**src/rtl/sum_serie_ctrl.sv**
```systemverilog
// Multi-nibble adder: one shared 4-bit ripple adder, one nibble per clock, LSB nibble first.
// The carry between nibbles is held in a register.

module Sum4bit (
   input  logic [3:0] a,
   input  logic [3:0] b,
   input  logic       ci,
   output logic [3:0] s,
   output logic       co
);
   logic [4:0] c;

   assign c[0] = ci;
   for (genvar i = 0; i < 4; i++) begin : g_fa
      assign s[i]   = a[i] ^ b[i] ^ c[i];
      assign c[i+1] = (a[i] & b[i]) | (c[i] & (a[i] ^ b[i]));
   end
   assign co = c[4];
endmodule

// state | meaning
// IDLE  | waiting for start; s/co hold the last result
// RUN   | one nibble added per edge, NIB edges in total
// DONE  | one-cycle done pulse; start here begins the next operation at once
module sum_serie_ctrl #(
   parameter int NIB = 4
) (
   input  logic             clk,
   input  logic             rst_n,
   input  logic             start,
   input  logic [4*NIB-1:0] a,
   input  logic [4*NIB-1:0] b,
   input  logic             ci,
   output logic             busy,
   output logic             done,
   output logic [4*NIB-1:0] s,
   output logic             co
);
   localparam int W  = 4 * NIB;
   localparam int CW = $clog2(NIB + 1);

   typedef enum logic [1:0] {S_IDLE, S_RUN, S_DONE} state_t;

   state_t         state_q, state_d;
   logic [W-1:0]   ra_q, ra_d;
   logic [W-1:0]   rb_q, rb_d;
   logic [W-1:0]   rs_q, rs_d;
   logic           rc_q, rc_d;
   logic [CW-1:0]  cnt_q, cnt_d;
   logic [W-1:0]   s_q, s_d;
   logic           co_q, co_d;

   logic [3:0]     nib_sum;
   logic           nib_co;

   Sum4bit u_add (
      .a  (ra_q[3:0]),
      .b  (rb_q[3:0]),
      .ci (rc_q),
      .s  (nib_sum),
      .co (nib_co)
   );

   always_ff @(posedge clk) begin
      if (!rst_n) begin
         state_q <= S_IDLE;
         ra_q    <= '0;
         rb_q    <= '0;
         rs_q    <= '0;
         rc_q    <= 1'b0;
         cnt_q   <= '0;
         s_q     <= '0;
         co_q    <= 1'b0;
      end else begin
         state_q <= state_d;
         ra_q    <= ra_d;
         rb_q    <= rb_d;
         rs_q    <= rs_d;
         rc_q    <= rc_d;
         cnt_q   <= cnt_d;
         s_q     <= s_d;
         co_q    <= co_d;
      end
   end

   always_comb begin
      state_d = state_q;
      ra_d    = ra_q;
      rb_d    = rb_q;
      rs_d    = rs_q;
      rc_d    = rc_q;
      cnt_d   = cnt_q;
      s_d     = s_q;
      co_d    = co_q;

      case (state_q)
         S_IDLE, S_DONE: begin
            if (start) begin
               ra_d    = a;
               rb_d    = b;
               rc_d    = ci;
               rs_d    = '0;
               cnt_d   = '0;
               state_d = S_RUN;
            end else begin
               state_d = S_IDLE;
            end
         end
         S_RUN: begin
            ra_d  = ra_q >> 4;
            rb_d  = rb_q >> 4;
            // New nibble enters at the top so that after NIB shifts nibble 0 sits at [3:0].
            rs_d  = rs_q >> 4;
            rs_d[W-1 -: 4] = nib_sum;
            rc_d  = nib_co;
            cnt_d = cnt_q + CW'(1);
            if (cnt_q == CW'(NIB - 1)) begin
               s_d     = rs_d;
               co_d    = nib_co;
               state_d = S_DONE;
            end
         end
         default: state_d = S_IDLE;
      endcase
   end

   assign busy = (state_q == S_RUN);
   assign done = (state_q == S_DONE);
   assign s    = s_q;
   assign co   = co_q;
endmodule

```
**config.mk**
```make
export PLATFORM = ihp-sg13g2
export DESIGN_NAME = sum_serie_ctrl
export DESIGN_NICKNAME = d
export VERILOG_FILES = /design/src/rtl/sum_serie_ctrl.sv
export SDC_FILE = /design/constraint.sdc
export NUM_CORES = 1
export LEC_CHECK = 0
export ABC_AREA = 1
export BUFFER_PORTS_ARGS = -buffer_cell sg13g2_buf_2
export CAP_MARGIN = 15
export CORE_MARGIN = 20
export CORE_UTILIZATION = 50
export DETAILED_ROUTE_END_ITERATION = 7
export PLACE_DENSITY_LB_ADDON = 0.12
export SKIP_LAST_GASP = 1
export SYNTH_ARGS = -nofsm -noshare
export SYNTH_HDL_FRONTEND = slang
export SYNTH_SLANG_ARGS = --single-unit
```
**constraint.sdc**
```tcl
create_clock -name clk -period 3 [get_ports clk]
set_input_delay 0.6 -clock clk [delete_from_list [all_inputs] [get_ports clk]]
set_output_delay 0.6 -clock clk [all_outputs]
set_load 0.02 [all_outputs]
```
==> results of run 1 <==
cells in the mapped netlist, types with 2 or more instances:
cell type and count:
sg13g2_inv_2 5, sg13g2_o21ai_1 41, sg13g2_a22oi_1 9, sg13g2_nor2_2 3, sg13g2_xor2_1 4, sg13g2_nor3_1 73
sg13g2_dfrbpq_1 67, sg13g2_nand3_1 16, sg13g2_inv_1 21, sg13g2_buf_2 2, sg13g2_nor2_1 16, sg13g2_buf_1 22
sg13g2_nand2_1 37, sg13g2_a21oi_1 19
cell type report:
| class | count | area [sq um] | share of cell area [%] |
|---|---|---|---|
| Clock inverter | 13 | 70.8 | 0.990 |
| Sequential cell | 67 | 3280 | 45.9 |
| Inverter | 27 | 161 | 2.26 |
| Timing Repair Buffer | 91 | 758 | 10.6 |
| Tie cell | 67 | 486 | 6.81 |
| Multi-Input combinational cell | 224 | 1990 | 27.9 |
| Clock buffer | 17 | 392 | 5.49 |
power groups by stage:
stage	Combinational [W]	Sequential [W]	Clock, W
6_report	0.000157	0.00129	0.000670
5_1_grt	0.000179	0.00129	0.000719
4_1_cts	0.000156	0.00129	0.000682
3_5_place_dp	0.000155	0.00130	0
3_3_place_gp	0.000152	0.00130	0
2_1_floorplan	0.000108	0.00129	0
tightest hold or removal path, cell delays in order (launching register included):
cell and delay (ns):
sg13g2_dfrbpq_1 0.18, sg13g2_nand3_1 0.04, sg13g2_o21ai_1 0.04
kinds of logic after synthesis:
kind of cell,count (synthesis)
XOR/XNOR,5
flip-flops,67
AO/OA/AOI/OAI,69
buffers and inverters,52
AND/OR/NAND/NOR,150
other,1
flip-flops by register name, summed over array words and instances, names as in the netlist:
register,flops
cnt_q,3
rs_q,12
co,1
state_q,2
rb_q,16
s,16
ra_q,16
rc_q,1
through the flow:
step	hold WS [ns]	power [W]	instances
6_report	0.293	0.00211	506
3_3_place_gp	0.283	0.00145	476
3_5_place_dp	0.288	0.00145	476
4_1_cts	0.297	0.00213	506
2_1_floorplan	0.266	0.00140	410
5_1_grt	0.308	0.00219	506
routing by layer:
metal,wire (um),global-route usage (%)
Metal2,5690,17.7
Metal3,4610,11.0
Metal4,231,0
Metal5,12,0
worst paths after layout:
path | depth (start not counted) | slack (ns) | endpoint
min | 2 | 0.29 | s[11]
max reg2reg | 9 | 1.64 | rs_q[7]
min reg2reg | 2 | 0.29 | s[11]
max | 4 | 1.41 | busy
==> impl_summary.md, run 1 <==
Critical path
The required time of the critical path is 2.40 ns. The launching point of the worst reg2reg path is state_q[0]. The critical path goes through inv_2, nor2_2, buf_1, buf_2. The worst setup path is of the flip-flop to output port kind. The kind of cell adding the most delay to the critical path is buffers and inverters. The buffer and inverter count on the worst path is 3.

The stage delay of the slowest cell on the critical path is 0.19 ns. The slowest stage of the critical path is the sg13g2_dfrbpq_1 cell. The data arrival at the endpoint of the critical path is 0.99 ns. The nature of the critical path endpoint is an output port. Tracing the worst setup path back leads to its startpoint at state_q[0]. The startpoint class of the critical path is a flip-flop.

The largest fanout of any net on the critical path is 7.

Floorplan
The floorplan step defined a die boundary enclosing 0.0214 sq mm. The effective utilization at floorplan is 52.3%. The total area inside the core boundary comes to 0.0108 sq mm. The die outline width is 146 um. The floorplan has 27 rows. From bottom edge to top edge, the die measures 146 um.

The top-level port count is 55. Across the placement rows, the number of tap cells is 0.

Yosys
The synthesized-area fraction occupied by and/or/nand/nor cells is 22.7%. The mapped cell area is 0.00564 sq mm. The number of warnings printed during yosys synthesis is 1. The synthesized netlist devotes 11.4% of its cell area to compound gates. The number of synthesized register bits is 67. The post-synthesis cell type count is 23. Multiplexer cells account for 0% of the synthesized area. Of the total synthesized cell area, the portion taken by XOR and XNOR cells is 1.29%.

The cell count after synthesis came out at 344. Yosys attributes the largest share of cell area to sg13g2_dfrbpq_1, sg13g2_nor3_1, sg13g2_o21ai_1. Summed over all instances, the cell type with the most area after synthesis is sg13g2_dfrbpq_1. The synthesized area per cell is 16.4 sq um. The dominant register cell in the synthesized netlist is sg13g2_dfrbpq_1. The post-synthesis sequential area ratio is 58.2%. The area fraction of the dominant cell type after synthesis is 58.2%.

The dominant combinational cell family by area after synthesis is simple AND/OR/NAND/NOR gates.

Pwr
Of the total power, registers draw 60.9%. The internal power is 0.00174 W. Summed over all nets, the switching power comes to 0.000373 W. Net switching is 17.6% of the power.

The leakage power is 264 nW. The proportion of power drawn by combinational gates is 7.4%. The worst IR drop on VDD is 5460 uV. For this design the ratio of total power to cell area is 296 mW/mm^2.

The clock network burns 31.7% of the power.

Clocking
The sink count of the clock tree is 67. The number of setup buffers added after CTS is 0. The H-tree was split into 4 levels. In this run the deepest clock path goes through 2 buffers. The number of clock buffers inserted by TritonCTS is 17. The post-cts repair resize count is 0. CTS placed an instance of sg13g2_buf_4 at the clock tree root. After clock tree synthesis, the clock-pin slew on the worst setup and hold paths is 0.03 ns. The number of hold buffers added after CTS was 0. TritonCTS built the clock tree. The clock reaches the later pin of the worst-skew pair after 0.33 ns.

Global routing
The global-route congestion overflow total is 0. The maximum number of pins on one net before global-route repair is 17. The first global-routing pass estimated 16700 um of wire. The initial antenna violation count is 0.

The number of global-route vias before repair was 2756. The aggregate global-route resource usage is 6.99%.

Timing
At the pin with the least slew margin, the transition time is 0.187 ns. The number of max-slew violations in the final report is 0. The final period demand of the worst path is 1.59 ns. The share of the clock period used by the worst path is 52.9%. Setup repair after global routing left no endpoint under its margin. The accumulated negative setup slack is 0 ns. The hold violation total from the final report is 0. The normalized max-slew margin is 92.5%. The number of max-fanout violations in the final report is 1. The worst path meets setup with 1.41 ns of slack. The clock skew is 0.00593 ns. Setup violations remaining at the end of the flow were counted as 0. Static timing analysis puts the maximum clock frequency at 0.630 GHz.

Cells and area
The library cells used most frequently in the layout, excluding fill and tap cells, are sg13g2_nor3_1, sg13g2_dfrbpq_1, sg13g2_tiehi. Of the cells placed in the final design, the portion with a size suffix greater than 1 is 16.0%. The number of inserted diodes is 0.

After routing the design area is 0.00715 sq mm. The end-of-flow core utilization is 66.3%. The library cell used most frequently in the layout, excluding fill and tap cells, is sg13g2_nor3_1. The number of filler cells placed in the layout is 538. The growth of design area from synthesis to finish is 26.7%.

The final layout net count is 531.

Drt
The number of design-rule violations left by the first detailed-router iteration is 149. For this block, the routed nets add up to 10500 um of wire. Dividing the detail-routed wire length by the instance count gives 20.8 um. The number of nets with antenna violations after detailed routing is 0. The vias per cell is 5.29. Summing over every cut layer, the via total after detailed routing is 2679. The detailed-router iteration count before antenna repair is 4.

After detailed routing, the number of remaining DRC violations is 0.

Placement
Input and output buffers added on the ports amount to 54. The wire-length estimate of the detail-placed layout is 8310 um. The instance area at placement is 0.00668 sq mm.

Prior to clock tree synthesis, the placed netlist has a worst setup slack of 1.21 ns. The weighted congestion at the end of routability-driven global placement is 0.500.

Status
The run finished, with violations left. The final reports fail on max-fanout violations.

Hold path
The launch instance of the worst min-delay path is s[11]. The path class of the tightest hold or removal check is flip-flop to flip-flop.

Run
The number of maximum-capacitance violations is 0.
Power figures use the tool's default switching activity.
==> inputs of run 2 (changes only) <==
==> constraint.sdc (replaced) <==
create_clock -name clk -period 1.4 [get_ports clk]
set_input_delay 0.28 -clock clk [delete_from_list [all_inputs] [get_ports clk]]
set_output_delay 0.28 -clock clk [all_outputs]
set_load 0.02 [all_outputs]
==> run 2 against run 1 <==
The run still ends with max-fanout violations unresolved. Design area increased by 0.25%. Setup slack got worse by 1.3 ns. Count of clock-buffer cells in the layout did not move. Sequential cell count unchanged. Via count is 0.67% higher. Clock power grew 110%. Hold slack worse by 0.15 ns. Register-to-register slack got worse by 1.5 ns. Cell count increased by 0.40%. Non-clock buffer count up 2. Largest power group unchanged.
==> impl_summary.md, run 2 (synthesis gave the netlist of run 1 again) <==
Timing
The hold violation total from the final report is 0. The normalized max-slew margin is 91.7%. The worst path needs 1.28 ns of the cycle, external delays included. Setup repair after global routing left no endpoint under its margin.

The number of max-slew violations in the final report is 0. Derived from the worst setup path, the maximum achievable clock frequency is 0.781 GHz. Across all setup checks in the final design, the least slack found is 0.120 ns.

The number of max-fanout violations in the final report is 1. Setup violations remaining at the end of the flow were counted as 0. Of the available clock period, the critical path in the final layout requires 91.4%. Adding up every negative setup slack in the final design gives 0 ns. The final worst hold slack is 0.147 ns.

The worst-margin pin slew is 0.207 ns. On the final layout, the worst clock skew is 0.00212 ns.

Global routing
For this run the aggregate overflow at the end of global routing stands at 0. The aggregate global-route resource usage is 6.97%. The number of global-route vias before repair came to 2872.

The first-pass GRT wire length is 16900 um. The initial antenna violation count is 0. Entering global routing, the biggest net connects 17 pins.

Critical path
In this run the register-to-register setup slack is 0.18 ns. The critical path class is flip-flop to output port. The largest fanout of any net on the critical path is 8. The worst setup path is launched from a flip-flop. The data arrival at the endpoint of the critical path is 1.00 ns.

Among all stages on the critical path, the largest delay is contributed by sg13g2_dfrbpq_1. The endpoint of the worst register-to-register path is s[14]. The critical path goes through inv_2, nor2_2, buf_1, buf_2. The depth of the most critical reg-to-reg path is 9. The worst register-to-register path begins at state_q[0]. In this design, the stage delay of the slowest critical-path cell is 0.19 ns.

At the worst endpoint, the required time is 1.12 ns. The worst setup path is captured at an output port.

Clocking
The H-tree was split into 4 levels. The number of clock buffers inserted by TritonCTS is 17. Gates resized during post-CTS repair numbered 0. The number of hold buffers added after cts is 0.

Clock tree synthesis selected as its root buffer the cell sg13g2_buf_4. No sink is reached through more buffers than the 2 on the longest clock path. The sink count of the clock tree is 67. The worst-skew pair later-pin latency is 0.33 ns. TritonCTS built the clock tree. The count of buffers added by post-CTS timing repair for setup is 0. The clock slew at the register clock pins of the worst setup and hold paths is 0.03 ns.

Placement
The detailed-placement wirelength estimate is 8200 um. At the placement stage, the worst setup path has a slack of 0.175 ns. The weighted congestion at the end of routability-driven global placement is 0.496. The count of buffers inserted at the top-level ports is 54.

Drt
Dividing the detail-routed wire length by the instance count gives 20.6 um. Dividing the detail-routed via count by the number of cells gives 5.31. The final wirelength is 10400 um. The pre-antenna-repair detailed-routing pass consisted of 4 iterations. The number of nets with antenna violations after detailed routing is 0. The detailed-route DRC error count is 0. The number of design-rule violations left by the first detailed-router iteration is 192. The via count of the routed design is 2697.

Floorplan
The floorplan die area is 0.0214 sq mm. Across the placement rows, the number of tap cells is 0. The die is 146 um tall. The top-level port count is 55. For this configuration, the core starts out at a cell density of 52.3%.

The region available for standard cell placement spans 0.0108 sq mm. The floorplan has 27 rows. In this run the horizontal extent of the chip is 146 um.

Hold path
The path with the worst hold slack has its endpoint at ra_q[13]. The worst hold path passes through 3 cells. In this run the worst hold path is classified as input port to flip-flop. The launch instance of the worst min-delay path is a[13].

Cells and area
The most frequent standard cell in the layout excluding fill and tap cells is sg13g2_nor3_1. Fill cells in the final layout number 556. The growth of design area from synthesis to finish is 27.1%.

The top cell types in the final layout, fill and taps aside, are sg13g2_nor3_1, sg13g2_dfrbpq_1, sg13g2_tiehi. The final layout net count is 533. Cells fill 66.5% of the core in the end. 0 antenna diodes ended up in the layout. In the final layout, the share of cells above drive strength 1 is 16.3%.

Status
The final reports fail on max-fanout violations. The run finished, with violations left.

Run
Across the run, the number of max-cap violations was 0.

Pwr
In this run the static leakage power is 257 nW. The power density normalized to cell area is 632 mW/mm^2. The worst IR drop on VDD is 7410 uV.
[run 2: cell count changes in the layout (fill, tap and decap cells not counted), sizes merged]
cell and change:
buf +2
[run 2: layout make-up]
type	instances	area (sq um)	area share, %
clock buffers	17	392	5.47
clock inverters	13	70.8	0.988
inverters	27	161	2.25
multi-input cells	224	1990	27.8
flip-flops and latches	67	3280	45.8
tie cells	67	486	6.79
repair buffers	93	777	10.8
[run 2: worst max path at each step]
stage | start | endpoint | slack [ns] | cells after the start
CTS | state_q[0] | busy | 0.11 | 4
global route | state_q[0] | busy | 0.04 | 4
finish | state_q[0] | busy | 0.12 | 4
global placement | state_q[0] | s[11] | 0.22 | 9
detailed placement | state_q[0] | s[14] | 0.18 | 9
floorplan | cnt_q[1] | s[10] | 0.45 | 9
[run 2: metal layers]
layer / wire [um] / GRT usage, %
Metal4: 152 / 0
Metal3: 4640 / 11.2
Metal5: 0 / 0
Metal2: 5650 / 17.5
[run 2: metrics by stage]
| step | instance area (sq um) | std cells | power [W] |
|---|---|---|---|
| after floorplan | 6120 | 410 | 0.00300 |
| after global placement | 6700 | 478 | 0.00311 |
| after detailed placement | 6700 | 478 | 0.00312 |
| after CTS | 7160 | 508 | 0.00455 |
| after global routing | 7160 | 508 | 0.00469 |
| final | 7160 | 508 | 0.00453 |
[run 2: critical path: cells and delay by family (launching register included)]
family        cells  cell delay [ns]
buf+inv           3             0.38
flops             1             0.19
simple gates      1             0.10
[run 2: power by group]
part           internal (W)  switching, W  total [W]
clock network      0.000888      0.000538    0.00143
logic              0.000130      0.000208   0.000338
registers           0.00272     0.0000441    0.00276
total               0.00373      0.000790    0.00453
==> inputs of run 3 (changes only) <==
--- a/config.mk
+++ b/config.mk
@@ -11,6 +11,7 @@
 export CORE_MARGIN = 20
 export CORE_UTILIZATION = 50
 export DETAILED_ROUTE_END_ITERATION = 7
+export GPL_TIMING_DRIVEN = 0
 export PLACE_DENSITY_LB_ADDON = 0.12
 export SKIP_LAST_GASP = 1
 export SYNTH_ARGS = -nofsm -noshare
==> run 3 against run 2 <==
Non-clock buffer count increased by 11. Fmax is 3.0% lower. Combinational power increased by 9.5%. The flow still finishes with violations (max-fanout violations). Critical path type is now flip-flop to flip-flop. Setup slack worse by 0.039 ns. Sequential share of layout area decreased by 0.74 points. Via count increased by 3.4%. Highest routed layer unchanged. Largest power group unchanged. Global-route usage up 1.0 points.
==> impl_summary.md, run 3 (synthesis gave the netlist of run 1 again) <==
Status
The run finished, with violations left. The checks that failed: max-fanout violations.

Cells and area
The top cell types in the final layout, fill and taps aside, are sg13g2_nor3_1, sg13g2_dfrbpq_1, sg13g2_tiehi. The library cell used most frequently in the layout, excluding fill and tap cells, is sg13g2_nor3_1. The post-route non-filler standard cell count is 519.

The fraction of layout cells with a size suffix above 1 is 17.5%. At the end of the flow, the number of nets in the layout was 544. The layout has 565 filler cells. From synthesis to final layout, the design area changed by 29.2%. The finished cells cover 0.00728 sq mm. The number of antenna diodes in the final layout is 0.

Clocking
CTS saw 67 sinks. The maximum count of clock buffers along a single path is 2. In this run, post-CTS hold repair placed 0 buffers. The clock slew at the register clock pins of the worst setup and hold paths is 0.03 ns. The cell chosen for the clock root is sg13g2_buf_4.

TritonCTS built the clock tree. At the later pin of the worst-skew pair, clock insertion delay measures 0.34 ns. The depth of the CTS H-tree is 4. In this run, CTS created clock tree buffers numbering 17.

Global routing
The maximum number of pins on one net before global-route repair is 17. The initial antenna violation count was 0. After global routing the overflow that remains totals 0. The number of global-route vias before repair is 2862. The first global-routing pass estimated 18600 um of wire.

In the global route stage, overall resource usage came out at 8.01%.

Floorplan
For this design the top-level I/O count stands at 55. The effective utilization at floorplan is 52.3%. Row generation in the floorplan step produced 27 rows.

The die outline width is 146 um. Measured along the y axis, the die boundary spans 146 um. The die covers 0.0214 sq mm. The tap cell instance count is 0.

After floorplanning, the core was sized to cover 0.0108 sq mm.

Drt
The number of design-rule violations left by the first detailed-router iteration is 203. For this run, the detailed router's first-pass iteration total came to 4. Dividing the detail-routed via count by the number of cells gives 5.38. The detailed-route DRC error count is 0.

For this block, the via count after detailed routing is 2790. The detail route stage leaves a number of antenna-violating nets equal to 0. The average wire per standard cell is 23.3 um.

The final wirelength is 12100 um.

Placement
After legalization and detailed placement, the total HPWL measured 9460 um. Input and output buffers added on the ports amount to 53. The total instance count after detailed placement is 489. The instance area at placement is 0.00679 sq mm. At the end of routability-driven placement, the weighted congestion stood at 0.492.

Critical path
For the worst flop-to-flop path, the logic depth is 11. The worst setup path is captured at a flip-flop. The critical path class is flip-flop to flip-flop. Along the worst path, the maximum fanout reaches 8. At the worst endpoint, the arrival time is 1.52 ns. The worst setup path is launched from a flip-flop. STA puts the critical path data required time at 1.60 ns.

Pwr
The worst-case IR drop observed on VDD is 6980 uV. The leakage power is 249 nW. Power spread over the standard cell area amounts to 628 mW/mm^2.

After layout, the design draws a total of 0.00457 W.

Run
The number of maximum-capacitance violations is 0.

Timing
The final period demand of the worst path is 1.32 ns. After layout, the worst path uses 94.2% of the clock period. The number of max-fanout violations in the final report is 1. The hold violation total from the final report is 0. The highest clock rate is 0.758 GHz. At the pin with the least slew margin, the transition time is 0.227 ns. The final worst hold slack is 0.137 ns. The number of max-slew violations in the final report is 0.

The worst pin sits at a relative slew slack of 90.9%. Setup repair after global routing left no endpoint under its margin. Setup violations remaining at the end of the flow were counted as 0.

Clock skew on the completed layout was measured at 0.00356 ns.

Hold path
The tightest min-delay check is of the input port to flip-flop type. The cell depth of the worst hold path is 3.
run 3: worst paths after layout:
check,startpoint,to,slack (ns)
hold reg to reg,rs_q[4],s[0],0.30
hold / removal,a[15],ra_q[15],0.14
setup / recovery,state_q[0],s[12],0.08
setup reg to reg,state_q[0],s[12],0.08
run 3: per-layer routing:
metal	global-route usage (%)	wire [um]	vias to the layer above
Metal5	0	0	-
Metal2	19.8	6250	1202
Metal3	13.0	5390	87
Metal4	0	453	0
Metal1	-	-	1501
run 3: worst max-delay path: stages, from the launching register on:
cell	delay, ns
sg13g2_dfrbpq_1	0.19
sg13g2_inv_2	0.04
sg13g2_nor2_2	0.06
sg13g2_inv_2	0.10
sg13g2_nor2_2	0.09
sg13g2_buf_2	0.15
sg13g2_inv_4	0.06
sg13g2_nor2_2	0.12
sg13g2_inv_2	0.05
sg13g2_buf_4	0.08
sg13g2_buf_2	0.12
sg13g2_o21ai_1	0.12
run 3: repair_timing:
item	CTS	global route
resized for setup	4	6
hold endpoints to repair	0	0
setup buffers	0	0
endpoints found under the setup margin	18	20
run 3: through the flow:
stage	utilization (%)	TNS (ns)	setup slack, ns
6_report	67.6	0	0.0806
5_1_grt	67.6	0	0.00496
4_1_cts	67.3	-0.00614	-0.00614
3_5_place_dp	63.0	-2.76	-0.154
3_3_place_gp	61.2	0	0.0810
2_1_floorplan	-	0	0.454
run 3: where the power goes:
part           internal (W)  total [W]  switching (W)
Combinational      0.000142   0.000370       0.000228
Sequential          0.00272    0.00276      0.0000473
Clock              0.000889    0.00144       0.000548
run 3: area by class of cell:
class                      count  area, sq um  area share [%]
clock inverter                13         70.8           0.972
sequential                    67         3280            45.1
timing repair buffer          79          693            9.52
tie                           67          486            6.68
buffer                        25          194            2.67
inverter                      27          161            2.22
clock buffer                  17          392            5.38
multi-input combinational    224         2000            27.5
